The PDK used here is ASAP7 with modified .lib files: the timing, capacitance and power values were changed, while the .lef, .gds and wire RC files are unchanged. All results below are for the modified .lib, and differ from what the original PDK gives.

==> config.mk <==
export PLATFORM = asap7
export DESIGN_NAME = peripheral_bus
export DESIGN_NICKNAME = d
export VERILOG_FILES = /design/src/rtl/peripheral_bus.sv
export SDC_FILE = /design/constraint.sdc
export NUM_CORES = 1
export LEC_CHECK = 0
export BUFFER_PORTS_ARGS = -buffer_cell BUFx2_ASAP7_75t_R
export CELL_PAD_IN_SITES_DETAIL_PLACEMENT = 1
export CELL_PAD_IN_SITES_GLOBAL_PLACEMENT = 2
export CORE_UTILIZATION = 39
export CORNER = TC
export CTS_CLUSTER_SIZE = 20
export DETAILED_ROUTE_END_ITERATION = 6
export GPL_ROUTABILITY_DRIVEN = 1
export MAX_ROUTING_LAYER = M5
export PLACE_DENSITY = 0.85
export SETUP_SLACK_MARGIN = 10.0
export SLEW_MARGIN = 5
export SYNTH_ARGS = -nofsm -noshare
export SYNTH_HDL_FRONTEND = slang
export SYNTH_SLANG_ARGS = --single-unit
export TC_NLDM_LIB_FILES = /design/modified/asap7sc7p5t_AO_RVT_TT_nldm_211120.lib /design/modified/asap7sc7p5t_INVBUF_RVT_TT_nldm_220122.lib /design/modified/asap7sc7p5t_OA_RVT_TT_nldm_211120.lib /design/modified/asap7sc7p5t_SIMPLE_RVT_TT_nldm_211120.lib /design/modified/asap7sc7p5t_SEQ_RVT_TT_nldm_220123.lib
==> constraint.sdc <==
# times in ps, capacitances in fF
create_clock -name clk -period 1100 [get_ports clk]
set_clock_uncertainty 15 [all_clocks]
set_input_delay 220 -clock clk [delete_from_list [all_inputs] [get_ports clk]]
set_output_delay 220 -clock clk [all_outputs]
set_load 2 [all_outputs]
==> src/rtl/peripheral_bus.sv <==
// Memory-mapped peripheral block: reload timer with interrupt, LEDs, switches.
// Optional free-running SYSTICK counter at offset 0x14 when SYSTICK_EN is defined.
module peripheral_bus #(
    parameter logic [31:0] BASE_ADDR = 32'h40000000
) (
    input  logic        clk,
    input  logic        reset,
    input  logic [31:0] iMemAddr,
    input  logic        iMemRead,
    input  logic        iMemWrite,
    input  logic [31:0] iMemWriteData,
    output logic [31:0] oMemReadData,
    output logic        oInterrupt,
    output logic [7:0]  oLED,
    input  logic [7:0]  iSwitch
);

    localparam logic [29:0] BaseWord = BASE_ADDR[31:2];

    logic [31:0] th;
    logic [31:0] tl;
    logic [2:0]  tcon;
    logic [7:0]  led;
`ifdef SYSTICK_EN
    logic [31:0] systick;
`endif

    logic [29:0] wordOff;
    logic        wrTh;
    logic        wrTl;
    logic        wrTcon;
    logic        wrLed;
    logic        tlOverflow;
    logic        irqSet;
    logic        unusedAddrBits;

    assign unusedAddrBits = ^iMemAddr[1:0];

    // Addresses below the base wrap to a large offset and fall out of the map.
    assign wordOff = iMemAddr[31:2] - BaseWord;

    assign wrTh   = iMemWrite && (wordOff == 30'd0);
    assign wrTl   = iMemWrite && (wordOff == 30'd1);
    assign wrTcon = iMemWrite && (wordOff == 30'd2);
    assign wrLed  = iMemWrite && (wordOff == 30'd3);

    assign tlOverflow = tcon[0] && (tl == 32'hFFFFFFFF);
    assign irqSet     = tlOverflow && tcon[1];

    always_ff @(posedge clk) begin
        if (!reset) begin
            th   <= 32'd0;
            tl   <= 32'd0;
            tcon <= 3'd0;
            led  <= 8'd0;
        end else begin
            if (wrTh) begin
                th <= iMemWriteData;
            end
            if (wrLed) begin
                led <= iMemWriteData[7:0];
            end
            if (wrTl) begin
                tl <= iMemWriteData;
            end else if (tcon[0]) begin
                tl <= tlOverflow ? th : tl + 32'd1;
            end
            // A concurrent overflow forces the status bit so no interrupt is lost.
            if (wrTcon) begin
                tcon <= {iMemWriteData[2] | irqSet, iMemWriteData[1:0]};
            end else if (irqSet) begin
                tcon[2] <= 1'b1;
            end
        end
    end

`ifdef SYSTICK_EN
    always_ff @(posedge clk) begin
        if (!reset) begin
            systick <= 32'd0;
        end else begin
            systick <= systick + 32'd1;
        end
    end
`endif

    always_comb begin
        oMemReadData = 32'd0;
        if (iMemRead) begin
            case (wordOff)
                30'd0:   oMemReadData = th;
                30'd1:   oMemReadData = tl;
                30'd2:   oMemReadData = {29'd0, tcon};
                30'd3:   oMemReadData = {24'd0, led};
                30'd4:   oMemReadData = {24'd0, iSwitch};
`ifdef SYSTICK_EN
                30'd5:   oMemReadData = systick;
`endif
                default: oMemReadData = 32'd0;
            endcase
        end
    end

    assign oInterrupt = tcon[1] & tcon[2];
    assign oLED       = led;

endmodule
==> asap7_excerpts/config.mk <==
# From asap7/config.mk (excerpt)
# The design's config.mk overrides what is set with ?=.
export DONT_USE_CELLS          = *x1p*_ASAP7* *xp*_ASAP7*
export DONT_USE_CELLS          += SDF* ICG*
export IO_PLACER_H             ?= M4
export IO_PLACER_V             ?= M5
export PLACE_DENSITY ?= 0.60
export MIN_ROUTING_LAYER       ?= M2
export MIN_CLK_ROUTING_LAYER   ?= M4
export MAX_ROUTING_LAYER       ?= M7
==> asap7_excerpts/tech.lef <==
# From asap7/lef/asap7_tech_1x_201209.lef (excerpt)
LAYER M2
  TYPE ROUTING ;
  DIRECTION HORIZONTAL ;
  WIDTH 0.018 ;
  PITCH 0.045 0.036 ;
END M2
LAYER M3
  TYPE ROUTING ;
  DIRECTION VERTICAL ;
  PITCH 0.036 ;
  WIDTH 0.018 ;
END M3
LAYER M4
  TYPE ROUTING ;
  DIRECTION HORIZONTAL ;
  PITCH 0.048 ;
  WIDTH 0.024 ;
END M4
LAYER M5
  TYPE ROUTING ;
  DIRECTION VERTICAL ;
  PITCH 0.048 ;
  WIDTH 0.024 ;
END M5
LAYER M6
  TYPE ROUTING ;
  DIRECTION HORIZONTAL ;
  PITCH 0.064 ;
  WIDTH 0.032 ;
END M6
LAYER M7
  TYPE ROUTING ;
  DIRECTION VERTICAL ;
  PITCH 0.064 ;
  WIDTH 0.032 ;
  TYPE ROUTING ;
  DIRECTION VERTICAL ;
END M7
# From asap7/lef/asap7sc7p5t_28_R_1x_220121a.lef (excerpt)
SITE asap7sc7p5t
  CLASS CORE ;
  SIZE 0.054 BY 0.270 ;
END asap7sc7p5t
==> asap7_excerpts/setRC.tcl <==
# From asap7/setRC.tcl (excerpt)
# Resistance in kohm and capacitance in fF, per um of wire. Final timing uses extracted values instead.
set_layer_rc -layer M2 -resistance 4.62311E-02 -capacitance 1.84542E-01
set_layer_rc -layer M3 -resistance 3.63251E-02 -capacitance 1.53955E-01
set_layer_rc -layer M4 -resistance 2.03083E-02 -capacitance 1.89434E-01
set_layer_rc -layer M5 -resistance 1.93005E-02 -capacitance 1.71593E-01
set_layer_rc -layer M6 -resistance 1.18619E-02 -capacitance 1.76146E-01
set_layer_rc -layer M7 -resistance 1.25311E-02 -capacitance 1.47030E-01
set_wire_rc -signal -resistance 3.23151E-02 -capacitance 1.73323E-01
set_wire_rc -clock -resistance 5.13971E-02 -capacitance 1.44549E-01
==> asap7_excerpts/modified/cells.lib <==
/* modified .lib (not the original values) */
/* Excerpt of the modified library that the flow read. It holds, for a selection of cell families,
   the type with the most instances after synthesis of run 1. Some cells of the worst setup path
   after layout of run 1 are included. Delay tables are given for some arcs of that path, cut to the
   rows and columns near its slews and loads. Further tables are examples, with their first few
   index points only. All files have the units and conditions of the first. Other cells, attributes
   and tables are omitted. */
/* /design/modified/asap7sc7p5t_AO_RVT_TT_nldm_211120.lib (modified) */
library (asap7sc7p5t_AO_RVT_TT_nldm_211120) {
  delay_model : table_lookup;
  capacitive_load_unit (1,ff);
  leakage_power_unit : "1pW";
  time_unit : "1ps";
  voltage_unit : "1V";
  nom_voltage : 0.7;
  lu_table_template (delay_template_7x7_x1) {
    variable_1 : input_net_transition;
    variable_2 : total_output_net_capacitance;
  }
  cell (AO21x1_ASAP7_75t_R) {
    area : 0.08748;
    leakage_power () {
      value : 236.599;
    }
    pin (Y) {
      direction : output;
      function : "(A1 * A2) + (B)";
      timing () {
        related_pin : "A1";
        timing_sense : positive_unate;
        timing_type : combinational;
        cell_rise (delay_template_7x7_x1) {
          index_1 ("5, 10, 20");
          index_2 ("0.72, 1.44");
          values ( \
            "19.3528, 23.1512", \
            "20.6387, 24.4353", \
            "23.0008, 26.8014" \
          );
        }
      }
    }
    pin (A1) {
      direction : input;
      capacitance : 0.511543;
      rise_capacitance : 0.511543;
      fall_capacitance : 0.503681;
    }
    pin (A2) {
      direction : input;
      capacitance : 0.524418;
      rise_capacitance : 0.524418;
      fall_capacitance : 0.524041;
    }
    pin (B) {
      direction : input;
      capacitance : 0.525078;
      rise_capacitance : 0.519349;
      fall_capacitance : 0.525078;
    }
  }
}
/* /design/modified/asap7sc7p5t_INVBUF_RVT_TT_nldm_220122.lib (modified) */
library (asap7sc7p5t_INVBUF_RVT_TT_nldm_211120) {
  lu_table_template (delay_template_7x7_x1) {
    variable_1 : input_net_transition;
    variable_2 : total_output_net_capacitance;
  }
  cell (BUFx2_ASAP7_75t_R) {
    area : 0.0729;
    leakage_power () {
      value : 328.787;
    }
    pin (Y) {
      direction : output;
      function : "A";
    }
    pin (A) {
      direction : input;
      capacitance : 0.528936;
      rise_capacitance : 0.528936;
      fall_capacitance : 0.528888;
    }
  }
  cell (BUFx6f_ASAP7_75t_R) {
    area : 0.1458;
    pin (Y) {
      direction : output;
      function : "A";
      timing () {
        related_pin : "A";
        timing_sense : positive_unate;
        timing_type : combinational;
        cell_fall (delay_template_7x7_x1) {
          index_1 ("80, 160, 320");
          index_2 ("23.04, 46.08");
          values ( \
            "54.0213, 68.1823", \
            "67.4813, 81.7248", \
            "86.1621, 100.834" \
          );
        }
      }
    }
    pin (A) {
      direction : input;
      capacitance : 1.19084;
      rise_capacitance : 1.18967;
      fall_capacitance : 1.19084;
    }
  }
  cell (INVx1_ASAP7_75t_R) {
    area : 0.04374;
    leakage_power () {
      value : 60.3674;
    }
    pin (Y) {
      direction : output;
      function : "!A";
      timing () {
        related_pin : "A";
        timing_sense : negative_unate;
        timing_type : combinational;
        cell_rise (delay_template_7x7_x1) {
          index_1 ("5, 10, 20");
          index_2 ("0.72, 1.44");
          values ( \
            "7.66694, 10.9238", \
            "9.65629, 12.8936", \
            "12.8685, 16.9481" \
          );
        }
      }
    }
    pin (A) {
      direction : input;
      capacitance : 0.588932;
      rise_capacitance : 0.588932;
      fall_capacitance : 0.588665;
    }
  }
}
/* /design/modified/asap7sc7p5t_OA_RVT_TT_nldm_211120.lib (modified) */
library (asap7sc7p5t_OA_RVT_TT_nldm_211120) {
  lu_table_template (delay_template_7x7_x1) {
    variable_1 : input_net_transition;
    variable_2 : total_output_net_capacitance;
  }
  power_lut_template (power_template_7x7_x1) {
    variable_1 : input_transition_time;
    variable_2 : total_output_net_capacitance;
  }
  cell (OA211x2_ASAP7_75t_R) {
    area : 0.11664;
    leakage_power () {
      value : 242.422;
    }
    pin (Y) {
      direction : output;
      function : "(A1 * B * C) + (A2 * B * C)";
      timing () {
        related_pin : "A1";
        timing_sense : positive_unate;
        timing_type : combinational;
        cell_rise (delay_template_7x7_x1) {
          index_1 ("5, 10");
          index_2 ("1.44, 2.88");
          values ( \
            "25.0072, 28.987", \
            "26.3466, 30.3314" \
          );
        }
      }
      internal_power () {
        related_pin : "C";
        when : "(!A1 * A2 * B)";
        rise_power (power_template_7x7_x1) {
          index_1 ("5, 10");
          index_2 ("1.44, 2.88, 5.76");
          values ( \
            "0.184276, 0.190328, 0.198062", \
            "0.182345, 0.188535, 0.1968" \
          );
        }
      }
    }
    pin (A1) {
      direction : input;
      capacitance : 0.600353;
      rise_capacitance : 0.594241;
      fall_capacitance : 0.600353;
    }
    pin (A2) {
      direction : input;
      capacitance : 0.635797;
      rise_capacitance : 0.635481;
      fall_capacitance : 0.635797;
    }
    pin (B) {
      direction : input;
      capacitance : 0.484389;
      rise_capacitance : 0.484389;
      fall_capacitance : 0.476685;
    }
    pin (C) {
      direction : input;
      capacitance : 0.497478;
      rise_capacitance : 0.497478;
      fall_capacitance : 0.486903;
    }
  }
}
/* /design/modified/asap7sc7p5t_SIMPLE_RVT_TT_nldm_211120.lib (modified) */
library (asap7sc7p5t_SIMPLE_RVT_TT_nldm_211120) {
  lu_table_template (delay_template_7x7_x1) {
    variable_1 : input_net_transition;
    variable_2 : total_output_net_capacitance;
  }
  power_lut_template (power_template_7x7_x1) {
    variable_1 : input_transition_time;
    variable_2 : total_output_net_capacitance;
  }
  cell (AND3x1_ASAP7_75t_R) {
    area : 0.08748;
    leakage_power () {
      value : 110.836;
    }
    pin (Y) {
      direction : output;
      function : "(A * B * C)";
      timing () {
        related_pin : "A";
        timing_sense : positive_unate;
        timing_type : combinational;
        cell_rise (delay_template_7x7_x1) {
          index_1 ("5, 10");
          index_2 ("0.72, 1.44");
          values ( \
            "17.0845, 20.0348", \
            "18.0952, 21.0824" \
          );
        }
      }
    }
    pin (A) {
      direction : input;
      capacitance : 0.654628;
      rise_capacitance : 0.653903;
      fall_capacitance : 0.654628;
    }
    pin (B) {
      direction : input;
      capacitance : 0.613847;
      rise_capacitance : 0.613847;
      fall_capacitance : 0.600622;
    }
    pin (C) {
      direction : input;
      capacitance : 0.613042;
      rise_capacitance : 0.613042;
      fall_capacitance : 0.598597;
    }
  }
  cell (NAND2x1_ASAP7_75t_R) {
    area : 0.08748;
    leakage_power () {
      value : 206.192;
    }
    pin (Y) {
      direction : output;
      function : "(!A) + (!B)";
      timing () {
        related_pin : "A";
        timing_sense : negative_unate;
        timing_type : combinational;
        cell_rise (delay_template_7x7_x1) {
          index_1 ("5, 10, 20");
          index_2 ("0.72, 1.44, 2.88");
          values ( \
            "12.5563, 16.143, 23.1386", \
            "14.6319, 18.3363, 25.3086", \
            "19.0583, 22.6929, 29.7516" \
          );
        }
      }
      internal_power () {
        related_pin : "B";
        rise_power (power_template_7x7_x1) {
          index_1 ("5, 10, 20");
          index_2 ("0.72, 1.44");
          values ( \
            "0.162872, 0.169351", \
            "0.156464, 0.16154", \
            "0.150126, 0.153988" \
          );
        }
      }
    }
    pin (A) {
      direction : input;
      capacitance : 0.881263;
      rise_capacitance : 0.881263;
      fall_capacitance : 0.849034;
    }
    pin (B) {
      direction : input;
      capacitance : 0.881395;
      rise_capacitance : 0.88007;
      fall_capacitance : 0.881395;
    }
  }
  cell (NOR2x1_ASAP7_75t_R) {
    area : 0.08748;
    leakage_power () {
      value : 119.812;
    }
    pin (Y) {
      direction : output;
      function : "(!A * !B)";
      timing () {
        related_pin : "A";
        timing_sense : negative_unate;
        timing_type : combinational;
        cell_rise (delay_template_7x7_x1) {
          index_1 ("20, 40, 80");
          index_2 ("0.72, 1.44, 2.88");
          values ( \
            "14.0162, 17.3645, 23.3082", \
            "17.4036, 21.4369, 28.4449", \
            "21.6844, 27.0324, 35.8467" \
          );
        }
      }
    }
    pin (A) {
      direction : input;
      capacitance : 1.16158;
      rise_capacitance : 1.11794;
      fall_capacitance : 1.16158;
    }
    pin (B) {
      direction : input;
      capacitance : 1.17993;
      rise_capacitance : 1.17993;
      fall_capacitance : 1.17706;
    }
  }
  cell (OR3x1_ASAP7_75t_R) {
    area : 0.08748;
    leakage_power () {
      value : 180.779;
    }
    pin (Y) {
      direction : output;
      function : "(A) + (B) + (C)";
      timing () {
        related_pin : "B";
        timing_sense : positive_unate;
        timing_type : combinational;
        cell_fall (delay_template_7x7_x1) {
          index_1 ("5, 10, 20, 40");
          index_2 ("11.52, 23.04");
          values ( \
            "59.0447, 92.3882", \
            "60.0803, 93.418", \
            "62.2247, 95.5557", \
            "66.3154, 99.6399" \
          );
        }
      }
    }
    pin (A) {
      direction : input;
      capacitance : 0.745301;
      rise_capacitance : 0.745301;
      fall_capacitance : 0.742659;
    }
    pin (B) {
      direction : input;
      capacitance : 0.696858;
      rise_capacitance : 0.682596;
      fall_capacitance : 0.696858;
    }
    pin (C) {
      direction : input;
      capacitance : 0.697218;
      rise_capacitance : 0.681626;
      fall_capacitance : 0.697218;
    }
  }
  cell (OR4x1_ASAP7_75t_R) {
    area : 0.10206;
    pin (Y) {
      direction : output;
      function : "(A) + (B) + (C) + (D)";
      timing () {
        related_pin : "B";
        timing_sense : positive_unate;
        timing_type : combinational;
        cell_fall (delay_template_7x7_x1) {
          index_1 ("80, 160");
          index_2 ("23.04, 46.08");
          values ( \
            "115.211, 181.73", \
            "126.449, 193.029" \
          );
        }
      }
      timing () {
        related_pin : "D";
        timing_sense : positive_unate;
        timing_type : combinational;
        cell_fall (delay_template_7x7_x1) {
          index_1 ("5, 10");
          index_2 ("0.72, 1.44, 2.88");
          values ( \
            "32.6399, 36.2629, 42.1359", \
            "33.5393, 37.1511, 43.0232" \
          );
        }
      }
    }
    pin (A) {
      direction : input;
      capacitance : 0.751181;
      rise_capacitance : 0.751181;
      fall_capacitance : 0.746547;
    }
    pin (B) {
      direction : input;
      capacitance : 0.695337;
      rise_capacitance : 0.681753;
      fall_capacitance : 0.695337;
    }
    pin (C) {
      direction : input;
      capacitance : 0.690199;
      rise_capacitance : 0.676657;
      fall_capacitance : 0.690199;
    }
    pin (D) {
      direction : input;
      capacitance : 0.714712;
      rise_capacitance : 0.699038;
      fall_capacitance : 0.714712;
    }
  }
  cell (OR5x1_ASAP7_75t_R) {
    area : 0.11664;
    pin (Y) {
      direction : output;
      function : "(A) + (B) + (C) + (D) + (E)";
      timing () {
        related_pin : "E";
        timing_sense : positive_unate;
        timing_type : combinational;
        cell_fall (delay_template_7x7_x1) {
          index_1 ("10, 20, 40");
          index_2 ("0.72, 1.44, 2.88");
          values ( \
            "41.4118, 45.4354, 51.9198", \
            "43.0892, 47.1174, 53.5965", \
            "45.9644, 50.0048, 56.4748" \
          );
        }
      }
    }
    pin (A) {
      direction : input;
      capacitance : 0.650993;
      rise_capacitance : 0.650993;
      fall_capacitance : 0.649274;
    }
    pin (B) {
      direction : input;
      capacitance : 0.59178;
      rise_capacitance : 0.577277;
      fall_capacitance : 0.59178;
    }
    pin (C) {
      direction : input;
      capacitance : 0.589688;
      rise_capacitance : 0.574768;
      fall_capacitance : 0.589688;
    }
    pin (D) {
      direction : input;
      capacitance : 0.590481;
      rise_capacitance : 0.575872;
      fall_capacitance : 0.590481;
    }
    pin (E) {
      direction : input;
      capacitance : 0.637489;
      rise_capacitance : 0.621821;
      fall_capacitance : 0.637489;
    }
  }
  cell (XNOR2x2_ASAP7_75t_R) {
    area : 0.16038;
    leakage_power () {
      value : 321.69;
    }
    pin (Y) {
      direction : output;
      function : "(A * B) + (!A * !B)";
      timing () {
        related_pin : "A";
        timing_sense : positive_unate;
        timing_type : combinational;
        when : "B";
        cell_rise (delay_template_7x7_x1) {
          index_1 ("5, 10");
          index_2 ("1.44, 2.88");
          values ( \
            "24.1316, 28.2042", \
            "25.404, 29.476" \
          );
        }
      }
    }
    pin (A) {
      direction : input;
      capacitance : 1.03101;
      rise_capacitance : 1.0265;
      fall_capacitance : 1.03101;
    }
    pin (B) {
      direction : input;
      capacitance : 0.996769;
      rise_capacitance : 0.996769;
      fall_capacitance : 0.885916;
    }
  }
}
/* /design/modified/asap7sc7p5t_SEQ_RVT_TT_nldm_220123.lib (modified) */
library (asap7sc7p5t_SEQ_RVT_TT_nldm_220123) {
  lu_table_template (delay_template_7x7) {
    variable_1 : input_net_transition;
    variable_2 : total_output_net_capacitance;
  }
  power_lut_template (passive_power_template_7x1) {
    variable_1 : input_transition_time;
  }
  cell (DFFHQNx1_ASAP7_75t_R) {
    area : 0.2916;
    leakage_power () {
      value : 294.063;
    }
    pin (QN) {
      direction : output;
      function : "IQN";
      timing () {
        related_pin : "CLK";
        timing_sense : non_unate;
        timing_type : rising_edge;
        cell_rise (delay_template_7x7) {
          index_1 ("5, 10");
          index_2 ("0.72, 1.44, 2.88");
          values ( \
            "49.2299, 54.3464, 62.6796", \
            "51.0419, 56.1642, 64.4992" \
          );
        }
      }
    }
    pin (CLK) {
      direction : input;
      capacitance : 0.446252;
      rise_capacitance : 0.445999;
      fall_capacitance : 0.446252;
      internal_power () {
        when : "(!D * !QN)";
        fall_power (passive_power_template_7x1) {
          index_1 ("5, 10, 20");
          values ( \
            "0.418901, 0.416396, 0.412089" \
          );
        }
      }
    }
    pin (D) {
      direction : input;
      capacitance : 0.525293;
      rise_capacitance : 0.525293;
      fall_capacitance : 0.522364;
    }
    ff (IQN,IQNN) {
      clocked_on : "CLK";
      next_state : "!D";
    }
  }
}
(results with the modified .lib)
# The excerpt's cells in the synthesized netlist of run 1
synth_cell_usage:
  columns: ["cell", "n", "total_area_um2"]
  rows:
  - ["DFFHQNx1", 75, 21.870]
  - ["NAND2x1", 68, 5.949]
  - ["INVx1", 55, 2.406]
  - ["OA211x2", 52, 6.065]
  - ["NOR2x1", 41, 3.587]
  - ["BUFx2", 38, 2.770]
  - ["OR3x1", 34, 2.974]
  - ["OR4x1", 25, 2.552]
  - ["AO21x1", 24, 2.100]
  - ["AND3x1", 18, 1.575]
  - ["OR5x1", 12, 1.400]
  - ["XNOR2x2", 9, 1.443]
  - ["BUFx6f", 4, 0.583]
  - ["types not in the excerpt (25)", 198, 24.042]
  - ["all cells", 653, 79.315]

# Slew, load and delay along the final worst setup path of run 1
# With extracted wires. A load is pins plus wire; the timer also models wire resistance, so a delay can differ from the table's value at that load.
layout_launch:
  path_type: "input port to output port"
  input_arrival_ps: 220.0
layout_path_arcs:
  columns: ["cell", "pins", "edge_in_out", "wire_delay_in_ps", "in_slew_ps", "fanout", "output_load_fF", "cell_delay_ps"]
  rows:
  - ["BUFx2", "A->Y", "fall->fall", 0.0, 0.1, 1, 0.79, 17.0]
  - ["OR4x1", "D->Y", "fall->fall", 0.1, 8.1, 3, 2.84, 42.4]
  - ["OR5x1", "E->Y", "fall->fall", 0.3, 26.1, 2, 1.49, 48.2]
  - ["OR3x1", "B->Y", "fall->fall", 0.1, 19.6, 19, 17.35, 76.5]
  - ["OR4x1", "B->Y", "fall->fall", 3.0, 117.6, 16, 27.05, 125.4]
  - ["BUFx6f", "A->Y", "fall->fall", 3.4, 185.4, 17, 30.07, 71.9]
  - ["NOR2x1", "A->Y", "fall->rise", 6.5, 55.0, 1, 0.57, 18.1]
  - ["BUFx2", "A->Y", "rise->rise", 0.0, 16.7, 1, 2.17, 25.0]
layout_capture:
  arrival_ps: 658.2
  required_ps: 865.0
  path_slack_ps: 206.8

(results with the modified .lib)
==> flow_summary_export.csv, run 1 <==
group,metric,value,unit
floorplanning,num_io_pins,117,
clock_tree,cts_setup_buffers,0,
critical_path,end_kind,"output port",
global_route,grt_max_degree,79,
layout,drive_gt1_share,43.4,%
timing,fin_crit_sh,81.2,%
timing,tns,0,ps
logic_synthesis,synth_cell_types,38,
layout,final_cells,830,
routing,wirelength_m2,886,um
critical_path,worstSetupStartpointType,"primary input",
logic_synthesis,synthSimpleGateAreaFrac,30.0,%
routing,drt_iter0_markers,129,
routing,wl_per_cell,2.57,um
timing,hold_slack,65.5,ps
power_and_ir_drop,powerDensity,1360,nW/um^2
timing,worst_pin_slew,239,ps
layout,synthToLayoutAreaGrowth,10.3,%
timing,max_slew_margin,25.5,%
clock_tree,cts_root_buffer,"BUFx4",
placed_design,place_inst,814,
placed_design,globalplace.congestion,0.607,
global_route,grt_first_pass_wirelength,3310,um
layout,final_util,43.9,%
logic_synthesis,synth-seq-area-share,27.6,%
placed_design,numPortBuffers,114,
clock_tree,cts_resized,0,
floorplanning,core_area,199,um^2
global_route,grtUsageTotal,12.7,%
clock_tree,path_clk_slew,27,ps
floorplanning,chipHeight,16.3,um
routing,vias,6477,
routing,drc,0,
global_route,grt_pass1_vias,6549,
routing,dr_wl_m4,171,um
clock_tree,cts_sinks,75,
timing,rsz0062_at_grt,"false",
logic_synthesis,synth-adder-area-share,0,%
logic_synthesis,postSynthAreaPerCell,0.121,um^2
floorplanning,die_w,16.3,um
critical_path,worst_ep_required_time,865,ps
job,drv_cap,0,
status,status,"finished, final reports clean",
routing,dr_wl_m3,1020,um
timing,fin_crit,893,ps
critical_path,crit_arrival,658,ps
logic_synthesis,syn_area,79.3,um^2
clock_tree,clk_path_buf_depth,2,
critical_path,worstSetupPathType,"in -> out",
routing,top_layer,"M5",
routing,firstDrtPassIters,4,
power_and_ir_drop,p_leak,140,nW
timing,setup_ws,207,ps
timing,hold_viol,0,
critical_path,worstPathMaxFanout,19,
logic_synthesis,ys_ff_latch,75,
logic_synthesis,synth_xor_area_share,2.04,%
layout,fin_nets,797,
placed_design,dpl_worst_slack,206,ps
hold_path,hold_class,"reg -> reg",
layout,num-fill-cells,1330,
routing,wirelength,2140,um
logic_synthesis,synthesis.nets,729,
logic_synthesis,synth_compound_area_share,30.7,%
global_route,overflow,0,
timing,setup_viol,0,
clock_tree,cts_buffers,9,
floorplanning,start_util,39.8,%
routing,ant_nets,0,
clock_tree,cts_hold_buf,0,
placed_design,hpwlAfterDp,1490,um
layout,n_antenna_cell,0,
clock_tree,cts_tree,"done",
timing,report.final.slew_viol_count,0,
logic_synthesis,synth_comb_area_leader,"compound AO/OA/AOI/OAI gates",
floorplanning,dieArea,264,um^2
clock_tree,ctsHtreeMaxLevel,3,
power_and_ir_drop,ir_worst_vdd,0.573,mV
timing,max_clock_freq,1.12,GHz
clock_tree,clk_latency,73,ps
floorplanning,fp-row-count,52,
logic_synthesis,netlist_instances,653,
logic_synthesis,yosys_warnings,1,
routing,vias_per_cell,7.80,
-- metrics by stage --
step           area (um^2)  total power (W)
2_1_floorplan         79.3        0.0000654
3_3_place_gp          85.8        0.0000713
3_5_place_dp          85.8        0.0000714
4_1_cts               87.5         0.000120
5_1_grt               87.5         0.000123
6_report              87.5         0.000119
-- registers in the layout, indices dropped and copies added, names as in the netlist --
| name | count |
|---|---|
| tcon | 3 |
| tl | 32 |
| oLED | 8 |
| th | 32 |
-- layer usage --
layer / global-route usage (%) / up-vias
M7: - / -
M5: 2.47 / 0
M3: 19.5 / 345
M4: 2.96 / 60
M1: - / 2484
M2: 22.5 / 3588
M6: - / 0
-- critical path, cell delays in order --
cell    delay, ps
BUFx2          17
OR4x1          42
OR5x1          48
OR3x1          76
OR4x1         125
BUFx6f         72
NOR2x1         18
BUFx2          25
-- kinds of logic (layout without fill, tap and decap cells) --
kind of cell           Yosys count  in the layout
buffers and inverters          117            190
AO/OA/AOI/OAI                  201            201
AND/OR/NAND/NOR                250            250
flip-flops                      75             75
XOR/XNOR                        10             10
-- cell usage after synthesis (all sizes together) --
library cell	instances	area, um^2
DFFHQN	75	21.9
NAND2	70	6.24
BUF	61	5.28
INV	56	2.46
NOR2	52	5.19
OA211	52	6.07
OA22	38	5.54
OR3	36	3.18
OA21	31	3.16
OR4	25	2.55
AO21	24	2.10
AND3	18	1.57
AND2	16	1.40
OR2	14	1.22
AO32	13	1.52
OAI21	13	1.52
OR5	12	1.40
AOI21	11	1.28
XNOR2	10	1.62
AOI221	6	1.22
AO22	5	0.656
AND5	3	0.350
AO221	3	0.437
OA33	3	0.437
AND4	2	0.204
NOR3	2	0.452
AO31	1	0.233
AOI22	1	0.146
-- power breakdown --
part / switching, W / internal [W] / total [W]
logic: 0.00000614 / 0.00000411 / 0.0000104
registers: 0.000000000000150 / 0.0000584 / 0.0000585
clock network: 0.0000310 / 0.0000196 / 0.0000506
total: 0.0000371 / 0.0000821 / 0.000119
-- cell usage in the layout, fill, tap and decap left out, drive strengths merged --
master / count
AOI21: 11
BUF: 129
AND2: 16
OR4: 25
AOI22: 1
OR3: 36
OR2: 14
OAI21: 13
DFFHQN: 75
OR5: 12
AO21: 24
AO31: 1
AO32: 13
OA22: 38
NAND2: 70
AO22: 5
OA211: 52
AOI221: 6
AND5: 3
AO221: 3
NOR3: 2
AND3: 18
OA21: 31
NOR2: 52
OA33: 3
XNOR2: 10
INV: 61
AND4: 2
-- area by class of cell --
cell class / count / area (um^2) / area share (%)
clock buffer: 11 / 1.30 / 1.48
clock inverter: 5 / 0.423 / 0.483
tap: 104 / 3.03 / 3.47
inverter: 56 / 2.46 / 2.82
sequential: 75 / 21.9 / 25.0
multi-input combinational: 461 / 49.7 / 56.8
timing repair buffer: 118 / 8.72 / 9.96
-- final timing paths --
path | startpoint | to | slack, ps | cells after the start
setup reg to reg | tl[0]$_SDFFE_PN0P_ | tl[15]$_SDFFE_PN0P_ | 646 | 6
hold / removal | th[23]$_SDFFE_PN0P_ | tl[23]$_SDFFE_PN0P_ | 66 | 2
hold reg to reg | th[23]$_SDFFE_PN0P_ | tl[23]$_SDFFE_PN0P_ | 66 | 2
setup / recovery | iMemAddr[29] | oMemReadData[22] | 207 | 8
(Power assumes the default switching activity.)
==> inputs of run 2 (changes only) <==
--- a/config.mk
+++ b/config.mk
@@ -5,16 +5,17 @@
 export SDC_FILE = /design/constraint.sdc
 export NUM_CORES = 1
 export LEC_CHECK = 0
+export ABC_AREA = 1
 export BUFFER_PORTS_ARGS = -buffer_cell BUFx2_ASAP7_75t_R
 export CELL_PAD_IN_SITES_DETAIL_PLACEMENT = 1
 export CELL_PAD_IN_SITES_GLOBAL_PLACEMENT = 2
-export CORE_UTILIZATION = 39
+export CORE_UTILIZATION = 36
 export CORNER = TC
 export CTS_CLUSTER_SIZE = 20
 export DETAILED_ROUTE_END_ITERATION = 6
 export GPL_ROUTABILITY_DRIVEN = 1
 export MAX_ROUTING_LAYER = M5
-export PLACE_DENSITY = 0.85
+export PLACE_DENSITY = 0.8
 export SETUP_SLACK_MARGIN = 10.0
 export SLEW_MARGIN = 5
 export SYNTH_ARGS = -nofsm -noshare
==> constraint.sdc (replaced) <==
# times in ps, capacitances in fF
create_clock -name clk -period 920 [get_ports clk]
set_clock_uncertainty 15 [all_clocks]
set_input_delay 184 -clock clk [delete_from_list [all_inputs] [get_ports clk]]
set_output_delay 184 -clock clk [all_outputs]
set_load 2 [all_outputs]
(results with the modified .lib)
==> run 2 against run 1 <==
Setup slack got worse by 3.0 ps. Hold slack got worse by 8.4 ps. Power increased by 24%. Sequential cell count unchanged. Highest routed layer unchanged.
==> flow_summary_export.csv, run 2 <==
group,metric,value,unit
clock_tree,cts_root_buffer,"BUFx4",
critical_path,reg2reg_from,"tl[0]$_SDFFE_PN0P_",
layout,final_common_cell,"BUFx2",
critical_path,cpMaxStageDelayCell,"AND3x1",
power_and_ir_drop,p_seq_share,47.1,%
critical_path,cp-startpoint,"iMemAddr[25]",
hold_path,hold_class,"reg -> reg",
floorplanning,num_io_pins,117,
critical_path,cp.buffers_inverters,3,
timing,hold_viol,0,
critical_path,critical-path-max-stage-delay,76,ps
logic_synthesis,postSynthAreaPerCell,0.114,um^2
critical_path,cp.depth,10,
placed_design,globalplace.congestion,0.604,
global_route,grt.m2_usage,21.4,%
logic_synthesis,yosys.area.top_type,"DFFHQNx1",
floorplanning,fp-row-count,57,
timing,max_clock_freq,1.40,GHz
critical_path,crit_family,"simple AND/OR/NAND/NOR gates",
clock_tree,cts_sinks,75,
layout,synthToLayoutAreaGrowth,11.3,%
critical_path,crit_chain,"BUFx2, NOR2x1, AND2x2, AND2x2, AND3x4, AND3x1, BUFx3, AO22x1, AND2x4, BUFx2",
routing,vias_per_cell,6.98,
routing,wl_per_cell,2.30,um
critical_path,worst_ep_required_time,721,ps
clock_tree,cts_resized,0,
floorplanning,start_util,36.9,%
clock_tree,cts_buffers,9,
logic_synthesis,syn_area,89.0,um^2
clock_tree,ctsHtreeMaxLevel,3,
power_and_ir_drop,ir_worst_vdd,0.494,mV
logic_synthesis,synth-seq-area-share,24.6,%
layout,num-fill-cells,1637,
critical_path,reg2reg_depth,9,
power_and_ir_drop,sw_frac_of_total,29.4,%
floorplanning,chipHeight,17.7,um
routing,firstDrtPassIters,3,
power_and_ir_drop,p_int,0.000105,W
power_and_ir_drop,p_leak,164,nW
routing,wirelength,2270,um
layout,seqCellArea,21.9,um^2
global_route,grt_first_pass_wirelength,3540,um
power_and_ir_drop,p_total,0.000148,W
timing,fin_crit_sh,77.8,%
power_and_ir_drop,power_switching,0.0000435,W
clock_tree,cts_setup_buffers,0,
power_and_ir_drop,powerDensity,1500,nW/um^2
critical_path,worstSetupStartpointType,"primary input",
clock_tree,clk_path_buf_depth,2,
critical_path,worstSetupPathType,"in -> out",
global_route,overflow,0,
global_route,m4_usage,2.62,%
routing,drt_iter0_markers,87,
timing,tns,0,ps
layout,n_antenna_cell,0,
global_route,busiest_layer,"M2",
logic_synthesis,synth.cells.most_frequent,"98 x INVx1, 86 x AND2x2, 75 x DFFHQNx1, 67 x AND3x1, 57 x NOR2x1",
floorplanning,die_w,17.7,um
layout,most-common-layout-cells,"115 x BUFx2, 97 x INVx1, 86 x AND2x2",
logic_synthesis,synth_cell_types,31,
critical_path,crit_arrival,517,ps
critical_path,end_kind,"output port",
clock_tree,path_clk_slew,27,ps
placed_design,hpwlAfterDp,1640,um
critical_path,reg2reg_slack,430,ps
timing,report.final.slew_viol_count,0,
routing,ant_nets,0,
global_route,grt_pass1_vias,6818,
logic_synthesis,yosysMostFrequentCell,"INVx1",
logic_synthesis,synthesis.nets,857,
clock_tree,clk_latency,73,ps
routing,drc,0,
layout,multiInputGateArea,58.6,um^2
critical_path,cp-endpoint,"oMemReadData[14]",
critical_path,r2r_end,"tl[21]$_SDFFE_PN0P_",
global_route,grtUsageTotal,11.4,%
power_and_ir_drop,pwr-share-comb,8.7,%
logic_synthesis,synth_top_area_share,24.6,%
logic_synthesis,synth-async-reset-ratio,0,%
timing,rsz0062_at_grt,"false",
routing,vias,6877,
timing,setup_viol,0,
job,drv_cap,0,
logic_synthesis,netlist_instances,781,
placed_design,numPortBuffers,114,
timing,fin_crit,716,ps
clock_tree,cts_tree,"done",
logic_synthesis,ys.flop_type,"DFFHQNx1",
logic_synthesis,ys_ff_latch,75,
clock_tree,cts_hold_buf,0,
logic_synthesis,yosys_warnings,1,
global_route,grt_max_degree,45,
layout,drive_gt1_share,38.6,%
power_and_ir_drop,clkPwrFrac,44.2,%
critical_path,worstPathMaxFanout,30,
global_route,grtUsagem3,17.1,%
logic_synthesis,synthTopCellsByArea,"DFFHQNx1 25%, AND2x2 8.5%, AND3x1 6.6%",
timing,max_slew_margin,15.9,%
status,status,"finished, final reports clean",
timing,worst_pin_slew,269,ps
floorplanning,dieArea,314,um^2
floorplanning,core_area,241,um^2
layout,fin_nets,942,
==> run 2: worst min-delay path by stage <==
| stage | startpoint | endpoint | cells after the start |
|---|---|---|---|
| 4_1_cts | oLED[2]$_SDFFE_PN0P_ | oLED[2]$_SDFFE_PN0P_ | 2 |
| 5_1_grt | oLED[2]$_SDFFE_PN0P_ | oLED[2]$_SDFFE_PN0P_ | 2 |
| 3_5_place_dp | oLED[2]$_SDFFE_PN0P_ | oLED[2]$_SDFFE_PN0P_ | 2 |
| 2_1_floorplan | oLED[0]$_SDFFE_PN0P_ | oLED[0]$_SDFFE_PN0P_ | 2 |
| 3_3_place_gp | oLED[1]$_SDFFE_PN0P_ | oLED[1]$_SDFFE_PN0P_ | 2 |
| 6_report | oLED[2]$_SDFFE_PN0P_ | oLED[2]$_SDFFE_PN0P_ | 2 |
==> run 2: power by group through the flow <==
| stage | clock, W | combinational [W] | sequential (W) |
|---|---|---|---|
| global route | 0.0000692 | 0.0000137 | 0.0000699 |
| CTS | 0.0000661 | 0.0000131 | 0.0000699 |
| detailed placement | 0 | 0.0000130 | 0.0000730 |
| global placement | 0 | 0.0000130 | 0.0000730 |
| floorplan | 0 | 0.00000544 | 0.0000730 |
| finish | 0.0000655 | 0.0000129 | 0.0000699 |
==> run 2: area by class of cell <==
class                           count  share of cell area [%]
Multi-Input combinational cell    560                    59.1
Sequential cell                    75                    22.1
Timing Repair Buffer              119                    8.83
Inverter                          101                    4.64
Tap cell                          114                    3.36
Clock buffer                       14                    1.77
Clock inverter                      2                   0.177
==> run 2: kinds of logic after synthesis <==
family / share of synthesized area [%]
simple gates: 36.2
compound gates: 26.0
buf+inv: 9.63
flops: 24.6
xor+xnor: 3.60
==> run 2: worst reg2reg max path: stages, from the launching register on <==
cell and delay [ps]:
DFFHQNx1 76, NOR2x1 32, AND2x2 26, AND2x2 24
AND3x1 35, AND3x1 113, INVx3 77, NAND2x1 43
NAND2x1 17, AOI21x1 15
==> run 2: routing by layer <==
layer | vias up | wire length [um] | share of wire [%]
M6 | 0 | 0 | 0
M5 | 0 | 43 | 1.9
M7 | - | 0 | 0
M2 | 3791 | 1040 | 46
M3 | 290 | 1040 | 46
M4 | 53 | 139 | 6.1
M1 | 2743 | - | -
==> run 2: metrics by stage <==
step	instance area [um^2]	util [%]	instances	worst slack, ps	hold slack (ps)
floorplan	89.0	-	781	291	56.0
global placement	97.1	40.3	969	203	57.9
detailed placement	97.1	40.3	969	205	58.5
CTS	99.0	41.1	985	203	57.9
global route	99.0	41.1	985	190	60.4
finish	99.0	41.1	985	204	57.1
